<file path="config.mk">
export PLATFORM = ihp-sg13g2
export DESIGN_NAME = cache_miss_handler
export DESIGN_NICKNAME = d
export VERILOG_FILES = /design/src/rtl/cache_miss_handler.sv
export SDC_FILE = /design/constraint.sdc
export NUM_CORES = 1
export LEC_CHECK = 0
export BUFFER_PORTS_ARGS = -buffer_cell sg13g2_buf_2
export CAP_MARGIN = 0
export CORE_UTILIZATION = 50
export DETAILED_ROUTE_END_ITERATION = 8
export GPL_TIMING_DRIVEN = 0
export PLACE_DENSITY = 0.79
export SLEW_MARGIN = 20
export SYNTH_ARGS = -nofsm -noshare
export SYNTH_HDL_FRONTEND = slang
export SYNTH_SLANG_ARGS = --single-unit
</file>
<file path="constraint.sdc">
create_clock -name clk -period 1.2 [get_ports clk]
set_input_delay 0.24 -clock clk [delete_from_list [all_inputs] [get_ports clk]]
set_output_delay 0.24 -clock clk [all_outputs]
set_load 0.05 [all_outputs]
</file>
<file path="src/rtl/cache_miss_handler.sv">
// Blocking miss handler for a 32-line x 8-word direct-mapped cache: optional
// dirty-line write-back, then an 8-word refill, then a one-cycle fill pulse.
module cache_miss_handler (
    input  logic         clk,
    input  logic         rst,
    input  logic         miss_req,
    input  logic [31:0]  miss_addr,
    input  logic         victim_dirty,
    input  logic [23:0]  victim_tag,
    input  logic [255:0] victim_block,
    output logic         busy,
    output logic         mem_req,
    output logic         mem_we,
    output logic [31:0]  mem_addr,
    output logic [31:0]  mem_wdata,
    input  logic         mem_ack,
    input  logic [31:0]  mem_rdata,
    output logic         fill_valid,
    output logic [4:0]   fill_index,
    output logic [23:0]  fill_tag,
    output logic [255:0] fill_block
);

    localparam int unsigned WORD_W  = 32;
    localparam int unsigned TAG_W   = 24;
    localparam int unsigned IDX_W   = 5;
    localparam int unsigned OFF_W   = 3;
    localparam int unsigned BLOCK_W = 256;

    typedef enum logic [1:0] {
        S_IDLE,
        S_WB,
        S_FILL,
        S_DONE
    } state_e;

    state_e               state_q, state_d;
    logic [OFF_W-1:0]     cnt_q, cnt_d;
    logic [TAG_W-1:0]     tag_q, tag_d;
    logic [IDX_W-1:0]     index_q, index_d;
    logic [TAG_W-1:0]     vtag_q, vtag_d;
    logic [BLOCK_W-1:0]   vblock_q, vblock_d;
    logic [BLOCK_W-1:0]   fblock_q, fblock_d;
    logic [7:0]           word_lsb;

    // The requested word is not forwarded; the cache re-reads it after the fill.
    logic [OFF_W-1:0]     unused_word;
    assign unused_word = miss_addr[OFF_W-1:0];

    // Word 0 sits in the top bits of a block, so the slice offset is (7 - cnt) * 32.
    assign word_lsb = {~cnt_q, 5'd0};

    always_ff @(posedge clk) begin
        if (rst) begin
            state_q  <= S_IDLE;
            cnt_q    <= '0;
            tag_q    <= '0;
            index_q  <= '0;
            vtag_q   <= '0;
            vblock_q <= '0;
            fblock_q <= '0;
        end else begin
            state_q  <= state_d;
            cnt_q    <= cnt_d;
            tag_q    <= tag_d;
            index_q  <= index_d;
            vtag_q   <= vtag_d;
            vblock_q <= vblock_d;
            fblock_q <= fblock_d;
        end
    end

    always_comb begin
        state_d    = state_q;
        cnt_d      = cnt_q;
        tag_d      = tag_q;
        index_d    = index_q;
        vtag_d     = vtag_q;
        vblock_d   = vblock_q;
        fblock_d   = fblock_q;
        busy       = (state_q != S_IDLE);
        mem_req    = 1'b0;
        mem_we     = 1'b0;
        mem_addr   = '0;
        mem_wdata  = '0;
        fill_valid = 1'b0;

        case (state_q)
            S_IDLE: begin
                if (miss_req) begin
                    busy     = 1'b1;
                    tag_d    = miss_addr[31:8];
                    index_d  = miss_addr[7:3];
                    vtag_d   = victim_tag;
                    vblock_d = victim_block;
                    fblock_d = '0;
                    cnt_d    = '0;
                    state_d  = victim_dirty ? S_WB : S_FILL;
                end
            end
            S_WB: begin
                mem_req   = 1'b1;
                mem_we    = 1'b1;
                mem_addr  = {vtag_q, index_q, cnt_q};
                mem_wdata = vblock_q[word_lsb +: WORD_W];
                if (mem_ack) begin
                    cnt_d = OFF_W'(cnt_q + 3'd1);
                    if (cnt_q == 3'd7) begin
                        state_d = S_FILL;
                    end
                end
            end
            S_FILL: begin
                mem_req  = 1'b1;
                mem_addr = {tag_q, index_q, cnt_q};
                if (mem_ack) begin
                    fblock_d[word_lsb +: WORD_W] = mem_rdata;
                    cnt_d = OFF_W'(cnt_q + 3'd1);
                    if (cnt_q == 3'd7) begin
                        state_d = S_DONE;
                    end
                end
            end
            S_DONE: begin
                fill_valid = 1'b1;
                state_d    = S_IDLE;
            end
            default: begin
                state_d = S_IDLE;
            end
        endcase

        // Reset wins over a same-cycle request or ack.
        if (rst) begin
            busy       = 1'b0;
            mem_req    = 1'b0;
            mem_we     = 1'b0;
            mem_addr   = '0;
            mem_wdata  = '0;
            fill_valid = 1'b0;
        end
    end

    assign fill_index = index_q;
    assign fill_tag   = tag_q;
    assign fill_block = fblock_q;

endmodule
</file>
== Yosys cells after proc, flatten, opt, wreduce, memory -nomap -nowiden ==
Index checks and enable logic that the tools add are counted.
Operators by class
  add/subtract/negate cells: 2
  equal/unequal tests: 10
  shift operators: 3
  muxes and demuxes: 27
  bitwise operators: 1
  reductions and logical operators: 9
Operator list (count)
  256-bit 2-to-1 mux: 2
  256-bit one-hot mux with 2 select lines: 1
  256-bit bitwise mux: 1
  32-bit by 10-bit variable shift with 256-bit output, first input constant: 1
  256-bit by 9-bit variable part select with 32-bit output: 1
  32-bit by 10-bit variable part select with 256-bit output: 1
  32-bit 2-to-1 mux: 3
  32-bit one-hot mux with 2 select lines: 1
  2-bit 2-to-1 mux: 6
  2-bit inequality test, second input constant: 5
  8-bit negator with 10-bit output: 1
  1-bit 2-to-1 mux: 9
  2-bit one-hot mux with 4 select lines: 1
  3-bit 2-to-1 mux: 2
  3-bit one-hot mux with 2 select lines: 1
  3-bit AND reduction: 2
  2-bit nonzero test: 3
  5-bit AND reduction: 1
  2-bit == test, second input constant: 2
  3-bit by 1-bit adder with 3-bit output, second input constant: 1
  3-bit == test, second input constant: 1
  3-bit NOT: 1
  2-bit by 1-bit == test with 1-bit output, second input constant: 1
  2-bit logical NOT: 1
  3 further kinds: 3
Word-level totals
  bits in registers: 570
  output and inout port bits: 353
  logic and storage cells: 59

== Longest topological paths before layout ==
Gate-level depths: netlist of the first run.
  depth after elaboration: 6
  mapped depth: 9
  gate-level depth less buffers: 4

== Worst setup path before layout of the first run ==
No wires, ideal clock.
  path kind: register to output
  start point: register state_q[1]
  end point: output mem_wdata[10]
  arrival: 1250 ps
  setup slack: -290 ps
  cell stages (with the launch flop): 10
  path buffers: 5
  cells stage by stage: dfrbpq_1 buf_16 nand2b_2 buf_2 nor2_1 buf_4 nand2_1 buf_4 buf_8 o21ai_1
Between the ends
  longest elaborated chain between the ends: 3
RTL lines
  from (decl): RTL line 37  | state_e state_q, state_d;
  from (signal assigned): RTL line 63  | state_q <= state_d;
  2-bit by 1-bit == test with 1-bit output: RTL line 88  | case (state_q)
  32-bit 2-to-1 mux: RTL line 88
  32-bit 2-to-1 mux: RTL line 134  | if (rst) begin
  to (decl): RTL line 15  | output logic [31:0] mem_wdata,
No other way between the ends.

== Worst setup path in the final report of the first run ==
  start point: register state_q[1]
  end point: output mem_wdata[3]
The elaborated chain is that of the path after synthesis.

==> results of run 1 <==
==> per-layer routing <==
metal,part of all wire [%],routed length [um],vias up,track usage (%)
Metal4,8.1,14900,105,0.634
Metal5,0.99,1810,-,0.190
Metal2,44,81500,14000,34.6
Metal3,47,85900,1948,29.7
Metal1,-,-,13300,-
==> registers in the layout, summed over array words and instances, names as in the netlist <==
name        flops
fill_index      5
cnt_q           3
fill_tag       24
fill_block    256
vtag_q         24
vblock_q      256
state_q         2
==> cell families after synthesis <==
family	Yosys count	share of synthesized area, %
xor+xnor	1	0.0278
flops	570	53.4
compound gates	708	13.1
other cells	1	0.0139
buf+inv	371	10.7
simple gates	1159	18.1
mux	66	4.73
==> how the worst max path moves through the flow <==
stage,from,endpoint,slack (ns)
final,state_q[1]$_SDFFE_PP0P_,mem_wdata[3],-0.82
after global routing,cnt_q[0]$_SDFFE_PP0P_,mem_wdata[23],-0.95
after CTS,cnt_q[0]$_SDFFE_PP0P_,mem_wdata[5],-0.73
after detailed placement,state_q[1]$_SDFFE_PP0P_,fill_block[129]$_SDFFE_PP0P_,-1.18
after global placement,cnt_q[1]$_SDFFE_PP0P_,mem_wdata[3],-0.43
after floorplan,state_q[1]$_SDFFE_PP0P_,mem_wdata[10],-0.24
==> power breakdown <==
| part | switching, mW | internal [mW] | total (mW) |
|---|---|---|---|
| clock | 6.11 | 11.9 | 18.0 |
| combinational | 3.26 | 3.42 | 6.68 |
| sequential | 0.291 | 26.6 | 26.9 |
| total | 9.66 | 41.9 | 51.6 |
==> cells in the mapped netlist <==
cell type / instances
a22oi_1: 24
nand4_1: 64
buf_4: 74
buf_1: 59
a21oi_2: 64
tiehi: 1
or2_1: 1
mux2_1: 2
o21ai_1: 133
xnor2_1: 1
inv_2: 1
nand2b_1: 200
buf_16: 9
nand2_1: 749
dlygate4sd2_1: 4
nor2_1: 10
dfrbpq_1: 570
a21o_1: 1
and2_1: 9
mux4_1: 64
nor4_1: 2
nor4_2: 2
nand2_2: 1
nand3_1: 68
buf_2: 43
nand3b_1: 35
a221oi_1: 5
nand2b_2: 2
nor3_1: 7
nor2b_1: 5
or3_1: 1
a21oi_1: 481
inv_1: 58
nor3_2: 3
buf_8: 123
==> layout make-up <==
| class | instances | area (sq um) | share of cell area, % |
|---|---|---|---|
| Sequential cell | 570 | 27900 | 36.1 |
| Multi-Input combinational cell | 1934 | 19200 | 24.8 |
| Timing Repair Buffer | 1178 | 15300 | 19.8 |
| Buffer | 302 | 5940 | 7.68 |
| Clock buffer | 98 | 4450 | 5.74 |
| Tie cell | 570 | 4140 | 5.34 |
| Inverter | 59 | 405 | 0.523 |
==> worst reg2reg max path, stage delays in order, from the launching register on <==
cell and delay, ns:
dfrbpq_2 0.20, buf_16 0.08, buf_16 0.06, buf_16 0.06, buf_8 0.06, nand2_2 0.05
buf_8 0.08, a221oi_1 0.27, buf_8 0.15, buf_16 0.09, buf_8 0.07, buf_16 0.07
buf_8 0.07, nand3_1 0.18, a21oi_2 0.09
==> what timing repair did <==
action / CTS / global route
resized for setup: 367 / 379
pin swaps: 85 / 126
setup buffers: 81 / 79
cloned: 0 / 0
endpoints found under the hold margin: 0 / 312
setup endpoints to repair: 637 / 623
hold buffers: 0 / 146
==> qor.yml, run 1 <==
cap_viol_max_count: 0
mostFrequentLayoutCell: "nand2_1"
worstPathCellList: "buf_16 -> nand2b_2 -> nor2_2 -> buf_8 -> nand2_2 -> buf_8 -> buf_16 -> buf_16 -> o21ai_1 -> buf_4"
drc: 0
yosysWarningCount: 1
synthTopCellsByArea: "dfrbpq_1, nand2_1, a21oi_1"
core-area_sq_um: 104000
hold_start: "victim_tag[18]"
crit_arrival_ns: 1.78
fin_nets: 5053
worstPathRequired_ns: 0.96
clkSinkCount: 570
fillers: 3936
grt_max_degree: 17
dieArea_sq_um: 128000
synth.avg_cell_area_sq_um: 18.2
gp_congestion: 0.647
rows: 85
setup_ws_ns: -0.815
cts_htree_levels: 4
grt_pass1_wl_mm: 228
clk_pin_slew_ns: 0.03
die_h_um: 358
status: "complete, but fails checks"
syn_to_final_growth_pct: 48.0
grt_pass1_vias: 26700
finalCritPeriodShare_pct: 168
port_buffers: 663
final_cells: 4711
wire_per_inst_um: 39.1
placed_area_sq_um: 64300
ant_nets: 0
drt-initial-drc-count: 2583
hold_depth: 3
place_ws_ns: -1.18
drt_pass1_iterations: 7
via_count: 29400
p_per_area_nw_per_um2: 666
antenna_found_initial: 0
synth_top_area_share_pct: 53.4
io_pins: 702
die_width_um: 358
syn_area_sq_um: 52300
cts_tree: "built"
grt.total_usage_pct: 16.2
power_mw: 51.6
rrSetupSlack_ns: -0.49
reg2reg_depth: 14
drv_fanout: 1
mostFrequentLayoutCells: "nand2_1, buf_2, tiehi"
start_util_pct: 50.4
post-route-util_pct: 74.6
slowest_delay_ns: 0.28
n_antenna_cell: 0
vias_per_cell: 6.24
start_kind: "flop"
hold-worst-slack_ns: 0.0834
synth-seq-cells: 570
layout_min_cycle_time_ns: 2.02
power_leakage_nw: 2480
holdPathEnd: "vtag_q[18]$_SDFFE_PP0P_"
cpMostUsedCell: "buf_16"
clk_path_buf_depth: 3
cts_root_buffer: "buf_16"
cp-end-kind: "output port"
path_class: "reg -> out"
cp_top_family: "buffers and inverters"
synth_cell_types: 35
tightest_slew_ns: 0.335
rsz0062_at_grt: "true"
final_area_sq_um: 77400
critPathMaxFanout: 4
cts_buffers: 89
cp.depth: 10
fin_setup_tns_ns: -145.79
place_inst: 4348
fmax_ghz: 0.496
synth_top_area_cell: "dfrbpq_1"
worstSkewPairLatency_ns: 0.36
dp_hpwl_mm: 129
yosysSeqAreaShare_pct: 53.4
postSynthCellCount: 2876
drive_gt1_share_pct: 29.7
r2r_end: "fill_block[129]$_SDFFE_PP0P_"
taps: 0
vdd_ir_drop_max_uv: 30400
violations: "max-fanout violations, negative setup slack"
routed_wl_mm: 184
grt_overflow_total: 0
hold_viol_final: 0
drv_slew: 0
crit_slowest_cell: "o21ai_1"
relSlewSlack_pct: 86.6
reg2reg_from: "state_q[1]$_SDFFE_PP0P_"
hold_path_class: "in -> reg"
final-setup-viol-count: 585
fin_skew_ns: 0.0437
path_buf_inv: 6
(Power assumes the default switching activity.)
==> inputs of run 2 (changes only) <==
==> constraint.sdc (replaced) <==
create_clock -name clk -period 1.2 [get_ports clk]
set_input_delay 0.12 -clock clk [delete_from_list [all_inputs] [get_ports clk]]
set_output_delay 0.12 -clock clk [all_outputs]
set_load 0.05 [all_outputs]
==> qor.yml, run 2 (synthesis gave the netlist of run 1 again) <==
final-setup-viol-count: 632
setup_ws_ns: -0.627
worstPathCellList: "buf_8 -> buf_16 -> buf_16 -> buf_2 -> buf_8 -> buf_16 -> buf_16 -> mux4_1 -> nand2_2 -> o21ai_1 -> buf_4"
cts_htree_levels: 4
drc: 0
tightest_slew_ns: 0.356
fmax_ghz: 0.547
final_cells: 4879
routed_wl_mm: 218
worstSkewPairLatency_ns: 0.38
hold_start: "victim_block[226]"
status: "complete, but fails checks"
cts_buffers: 89
die_width_um: 358
grt_pass1_vias: 30100
ant_nets: 0
grt_pass1_wl_mm: 277
grt.total_usage_pct: 19.7
rows: 85
worstPathRequired_ns: 1.08
vias_per_cell: 6.80
hold_depth: 3
crit_arrival_ns: 1.71
post-route-util_pct: 77.5
use_metal4_pct: 3.88
hold_path_class: "in -> reg"
power_mw: 52.6
cap_viol_max_count: 0
mostFrequentLayoutCells: "nand2_1, buf_2, tiehi"
syn_to_final_growth_pct: 53.7
violations: "max-fanout violations, negative setup slack"
fillers: 3472
slowest_delay_ns: 0.27
cp-end-kind: "output port"
critPathMaxFanout: 8
taps: 0
fin_skew_ns: 0.0722
rsz0062_at_grt: "true"
antenna_found_initial: 0
core-area_sq_um: 104000
reg2reg_from: "state_q[1]$_SDFFE_PP0P_"
grt_overflow_total: 0
dp_hpwl_mm: 129
wire_per_inst_um: 44.7
grtUsagemetal3_pct: 31.3
drv_fanout: 1
drt_pass1_iterations: 5
io_pins: 702
die_h_um: 358
start_kind: "flop"
cts_tree: "built"
vdd_ir_drop_max_uv: 57000
hold_viol_final: 0
via_count: 33200
placed_area_sq_um: 64300
p_per_area_nw_per_um2: 655
r2r_end: "vblock_q[129]$_SDFFE_PP0P_"
finalCritPeriodShare_pct: 152
clk_path_buf_depth: 3
place_inst: 4347
rrSetupSlack_ns: -0.51
holdPathEnd: "vblock_q[226]$_SDFFE_PP0P_"
mostFrequentLayoutCell: "nand2_1"
fin_nets: 5221
crit_slowest_cell: "mux4_1"
drv_slew: 0
power_leakage_nw: 2410
path_buf_inv: 8
top_usage_layer: "Metal2"
cpMostUsedCell: "buf_16"
n_antenna_cell: 0
gp_congestion: 0.651
cp_top_family: "buffers and inverters"
start_util_pct: 50.4
drive_gt1_share_pct: 29.2
path_class: "reg -> out"
reg2reg_depth: 12
layout_min_cycle_time_ns: 1.83
cts_root_buffer: "buf_16"
grt_max_degree: 17
port_buffers: 663
grtUsagemetal2_pct: 44.9
clkSinkCount: 570
final_area_sq_um: 80400
drt-initial-drc-count: 4458
dieArea_sq_um: 128000
clk_pin_slew_ns: 0.03
relSlewSlack_pct: 85.8
run 2: cell count changes in the layout (fill, tap and decap cells not counted), moves of 14 or more:
| cell | previous run | this run |
|---|---|---|
| buf_1 | 243 | 213 |
| buf_2 | 643 | 660 |
| buf_4 | 107 | 121 |
| buf_8 | 257 | 232 |
| dlygate4sd3_1 | 146 | 331 |
| nand2_1 | 708 | 680 |
| nand2_2 | 42 | 70 |
run 2: final cells by class:
class	count	area (sq um)	area share [%]
flip-flops and latches	570	27900	34.7
multi-input cells	1934	19300	24.0
repair buffers	1351	18300	22.8
plain buffers	297	5830	7.25
clock buffers	98	4450	5.53
tie cells	570	4140	5.15
inverters	59	381	0.474
run 2: what timing repair did:
item                                   in CTS  in global routing
endpoints found under the hold margin     549                  3
setup buffers                              55                 69
pin swaps                                 101                 61
gates resized for setup                   465                329
hold buffers                              328                  3
setup endpoints to repair                 635                634
run 2: power breakdown:
group | total [mW] | internal, mW | switching (mW)
clock | 18.4 | 11.9 | 6.51
sequential | 27.0 | 26.6 | 0.375
combinational | 7.27 | 3.61 | 3.67
total | 52.6 | 42.1 | 10.5
run 2: metal layers:
layer   routed length [um]  vias to the layer above
Metal3               91600                     3412
Metal1                   -                    13700
Metal5                3460                        -
Metal4               33500                      336
Metal2               89700                    15700
run 2: how the worst max path moves through the flow:
| stage | cells after the start | start | endpoint | slack (ns) |
|---|---|---|---|---|
| final | 11 | cnt_q[0]$_SDFFE_PP0P_ | mem_wdata[15] | -0.63 |
| after global routing | 9 | cnt_q[0]$_SDFFE_PP0P_ | mem_wdata[25] | -0.71 |
| after CTS | 9 | cnt_q[0]$_SDFFE_PP0P_ | mem_wdata[1] | -0.63 |
| after detailed placement | 11 | state_q[1]$_SDFFE_PP0P_ | fill_block[129]$_SDFFE_PP0P_ | -1.13 |
| after global placement | 7 | cnt_q[1]$_SDFFE_PP0P_ | mem_wdata[6] | -0.32 |
| after floorplan | 9 | state_q[1]$_SDFFE_PP0P_ | mem_wdata[10] | -0.12 |
run 2: through the flow:
step	hold WS [ns]	worst slack (ns)	setup TNS, ns
floorplan	0.224	-0.118	-3.62
global placement	0.285	-0.318	-13.08
detailed placement	0.287	-1.13	-347.13
CTS	0.000632	-0.627	-147.61
global route	-0.202	-0.713	-160.97
finish	0.0573	-0.627	-166.82
run 2: worst register-to-register path, stage delays in order (launching register included):
cell,delay (ns)
dfrbpq_2,0.19
buf_8,0.08
buf_1,0.08
buf_2,0.09
buf_1,0.08
nor2_2,0.08
buf_8,0.11
buf_16,0.09
buf_16,0.08
buf_8,0.08
buf_1,0.17
nand2_1,0.26
a21oi_1,0.16
==> inputs of run 3 (changes only) <==
PLACE_DENSITY = unset   (was 0.79)
PLACE_DENSITY_LB_ADDON = 0.08   (was unset)
==> qor.yml, run 3 (synthesis gave the netlist of run 1 again) <==
violations: "max-fanout violations, negative setup slack"
core-area_sq_um: 104000
antenna_found_initial: 0
p_switching_mw: 9.67
dieArea_sq_um: 128000
drv_fanout: 1
tightest_slew_ns: 0.377
path_buf_inv: 7
fin_skew_ns: 0.00765
vias_per_cell: 5.94
status: "complete, but fails checks"
grt_pass1_vias: 28600
setup_ws_ns: -0.572
slowest_delay_ns: 0.21
drc: 0
cp.depth: 11
gp_congestion: 0.618
worstPathRequired_ns: 1.08
power_leakage_nw: 2320
hold_depth: 4
io_pins: 702
p_clk_share_pct: 34.7
drt_pass1_iterations: 6
grt_max_degree: 17
p_per_area_nw_per_um2: 648
final-setup-viol-count: 635
path_class: "reg -> out"
die_h_um: 358
vdd_ir_drop_max_uv: 23900
mostFrequentLayoutCells: "nand2_1, buf_2, tiehi"
hold_path_class: "in -> reg"
worstSkewPairLatency_ns: 0.34
start_util_pct: 50.4
layout_min_cycle_time_ns: 1.77
clk_path_buf_depth: 3
die_width_um: 358
port_buffers: 663
taps: 0
worstPathCellList: "buf_16 -> nand2b_2 -> buf_2 -> nor3_2 -> buf_2 -> buf_2 -> buf_8 -> buf_8 -> nand2_2 -> o21ai_1 -> buf_4"
power.sequential.fraction_pct: 51.9
comb_power_share_pct: 13.5
n_antenna_cell: 0
syn_to_final_growth_pct: 52.9
rsz0062_at_grt: "true"
cap_viol_max_count: 0
cts_tree: "built"
ant_nets: 0
drv_slew: 0
fin_nets: 5222
critPathMaxFanout: 8
start_kind: "flop"
routed_wl_mm: 180
fillers: 4015
wire_per_inst_um: 36.9
crit_slowest_cell: "dfrbpq_2"
cts_buffers: 89
cp_top_family: "buffers and inverters"
fmax_ghz: 0.564
cts_root_buffer: "buf_16"
rows: 85
wl_metal2_mm: 85.0
fin_setup_tns_ns: -189.85
crit_arrival_ns: 1.65
relSlewSlack_pct: 85.0
cts_htree_levels: 4
drt-initial-drc-count: 2463
p_sw_share_pct: 18.7
dr_wl_metal4_mm: 12.5
clkSinkCount: 570
cpMostUsedCell: "buf_2"
place_ws_ns: -1.06
reg2reg_depth: 15
via_count: 29000
dp_hpwl_mm: 128
power.internal_mw: 42.2
wl_metal3_mm: 81.9
cp-end-kind: "output port"
drive_gt1_share_pct: 27.8
grt.total_usage_pct: 17.3
grt_overflow_total: 0
clk_pin_slew_ns: 0.03
grt_pass1_wl_mm: 245
mostFrequentLayoutCell: "nand2_1"
finalCritPeriodShare_pct: 148
hold_viol_final: 0
## run 3: changes by cell type in the layout (fill, tap and decap cells not counted), moves of 11 or more
cell / change
nand2_1: +27
nand2_2: -27
inv_1: +19
buf_4: -16
dlygate4sd3_1: +12
buf_1: +11
inv_2: -19
## run 3: area by class of cell
cell class | instances | area [sq um] | area share [%]
Clock buffer | 98 | 4450 | 5.56
Buffer | 303 | 5920 | 7.41
Sequential cell | 570 | 27900 | 34.9
Tie cell | 570 | 4140 | 5.17
Inverter | 59 | 347 | 0.433
Multi-Input combinational cell | 1934 | 19200 | 24.0
Timing Repair Buffer | 1346 | 18000 | 22.5
## run 3: power groups by stage
stage | registers (mW) | clock network [mW] | logic (mW)
after floorplan | 27.1 | 0 | 2.94
after global placement | 27.1 | 0 | 4.52
after detailed placement | 27.1 | 0 | 4.87
after CTS | 26.9 | 17.9 | 6.27
after global routing | 26.9 | 18.6 | 7.31
final | 26.9 | 18.0 | 6.98
## run 3: worst paths after layout
check,start,end,slack [ns]
max,state_q[1]$_SDFFE_PP0P_,mem_wdata[17],-0.57
min reg2reg,vblock_q[96]$_SDFFE_PP0P_,vblock_q[96]$_SDFFE_PP0P_,0.30
min,mem_ack,cnt_q[0]$_SDFFE_PP0P_,0.08
max reg2reg,state_q[1]$_SDFFE_PP0P_,fill_block[240]$_SDFFE_PP0P_,-0.51
## run 3: per-layer routing
metal / global-route usage, % / vias up / share of wire, %
Metal5: 0.137 / - / 0.35
Metal4: 1.32 / 49 / 6.9
Metal3: 28.6 / 1528 / 45
Metal2: 40.4 / 13700 / 47
Metal1: - / 13700 / -
## run 3: tightest hold or removal path, delay by kind of cell
kind | cells | cell delay, ns
AOI/OAI and AO/OA | 1 | 0.03
buffers and inverters | 1 | 0.07
and+or+nand+nor | 2 | 0.15
## run 3: what timing repair did
| item | in CTS | in global routing |
|---|---|---|
| hold buffers | 343 | 0 |
| endpoints found under the setup margin | 637 | 635 |
| setup buffers | 58 | 45 |
| gates resized for setup | 403 | 273 |
| pin swaps | 113 | 88 |
| endpoints found under the hold margin | 566 | 0 |
## run 3: stage by stage
step / util (%) / total power [mW] / hold WS, ns / area, sq um / std cells
3_3_place_gp: 60.2 / 31.6 / 0.285 / 62500 / 4108
2_1_floorplan: - / 30.1 / 0.224 / 56500 / 3445
4_1_cts: 74.8 / 51.1 / 0.0155 / 77600 / 4843
5_1_grt: 77.1 / 52.9 / 0.0371 / 80000 / 4880
6_report: 77.1 / 51.9 / 0.0771 / 80000 / 4880
3_5_place_dp: 61.9 / 32.0 / 0.289 / 64300 / 4350
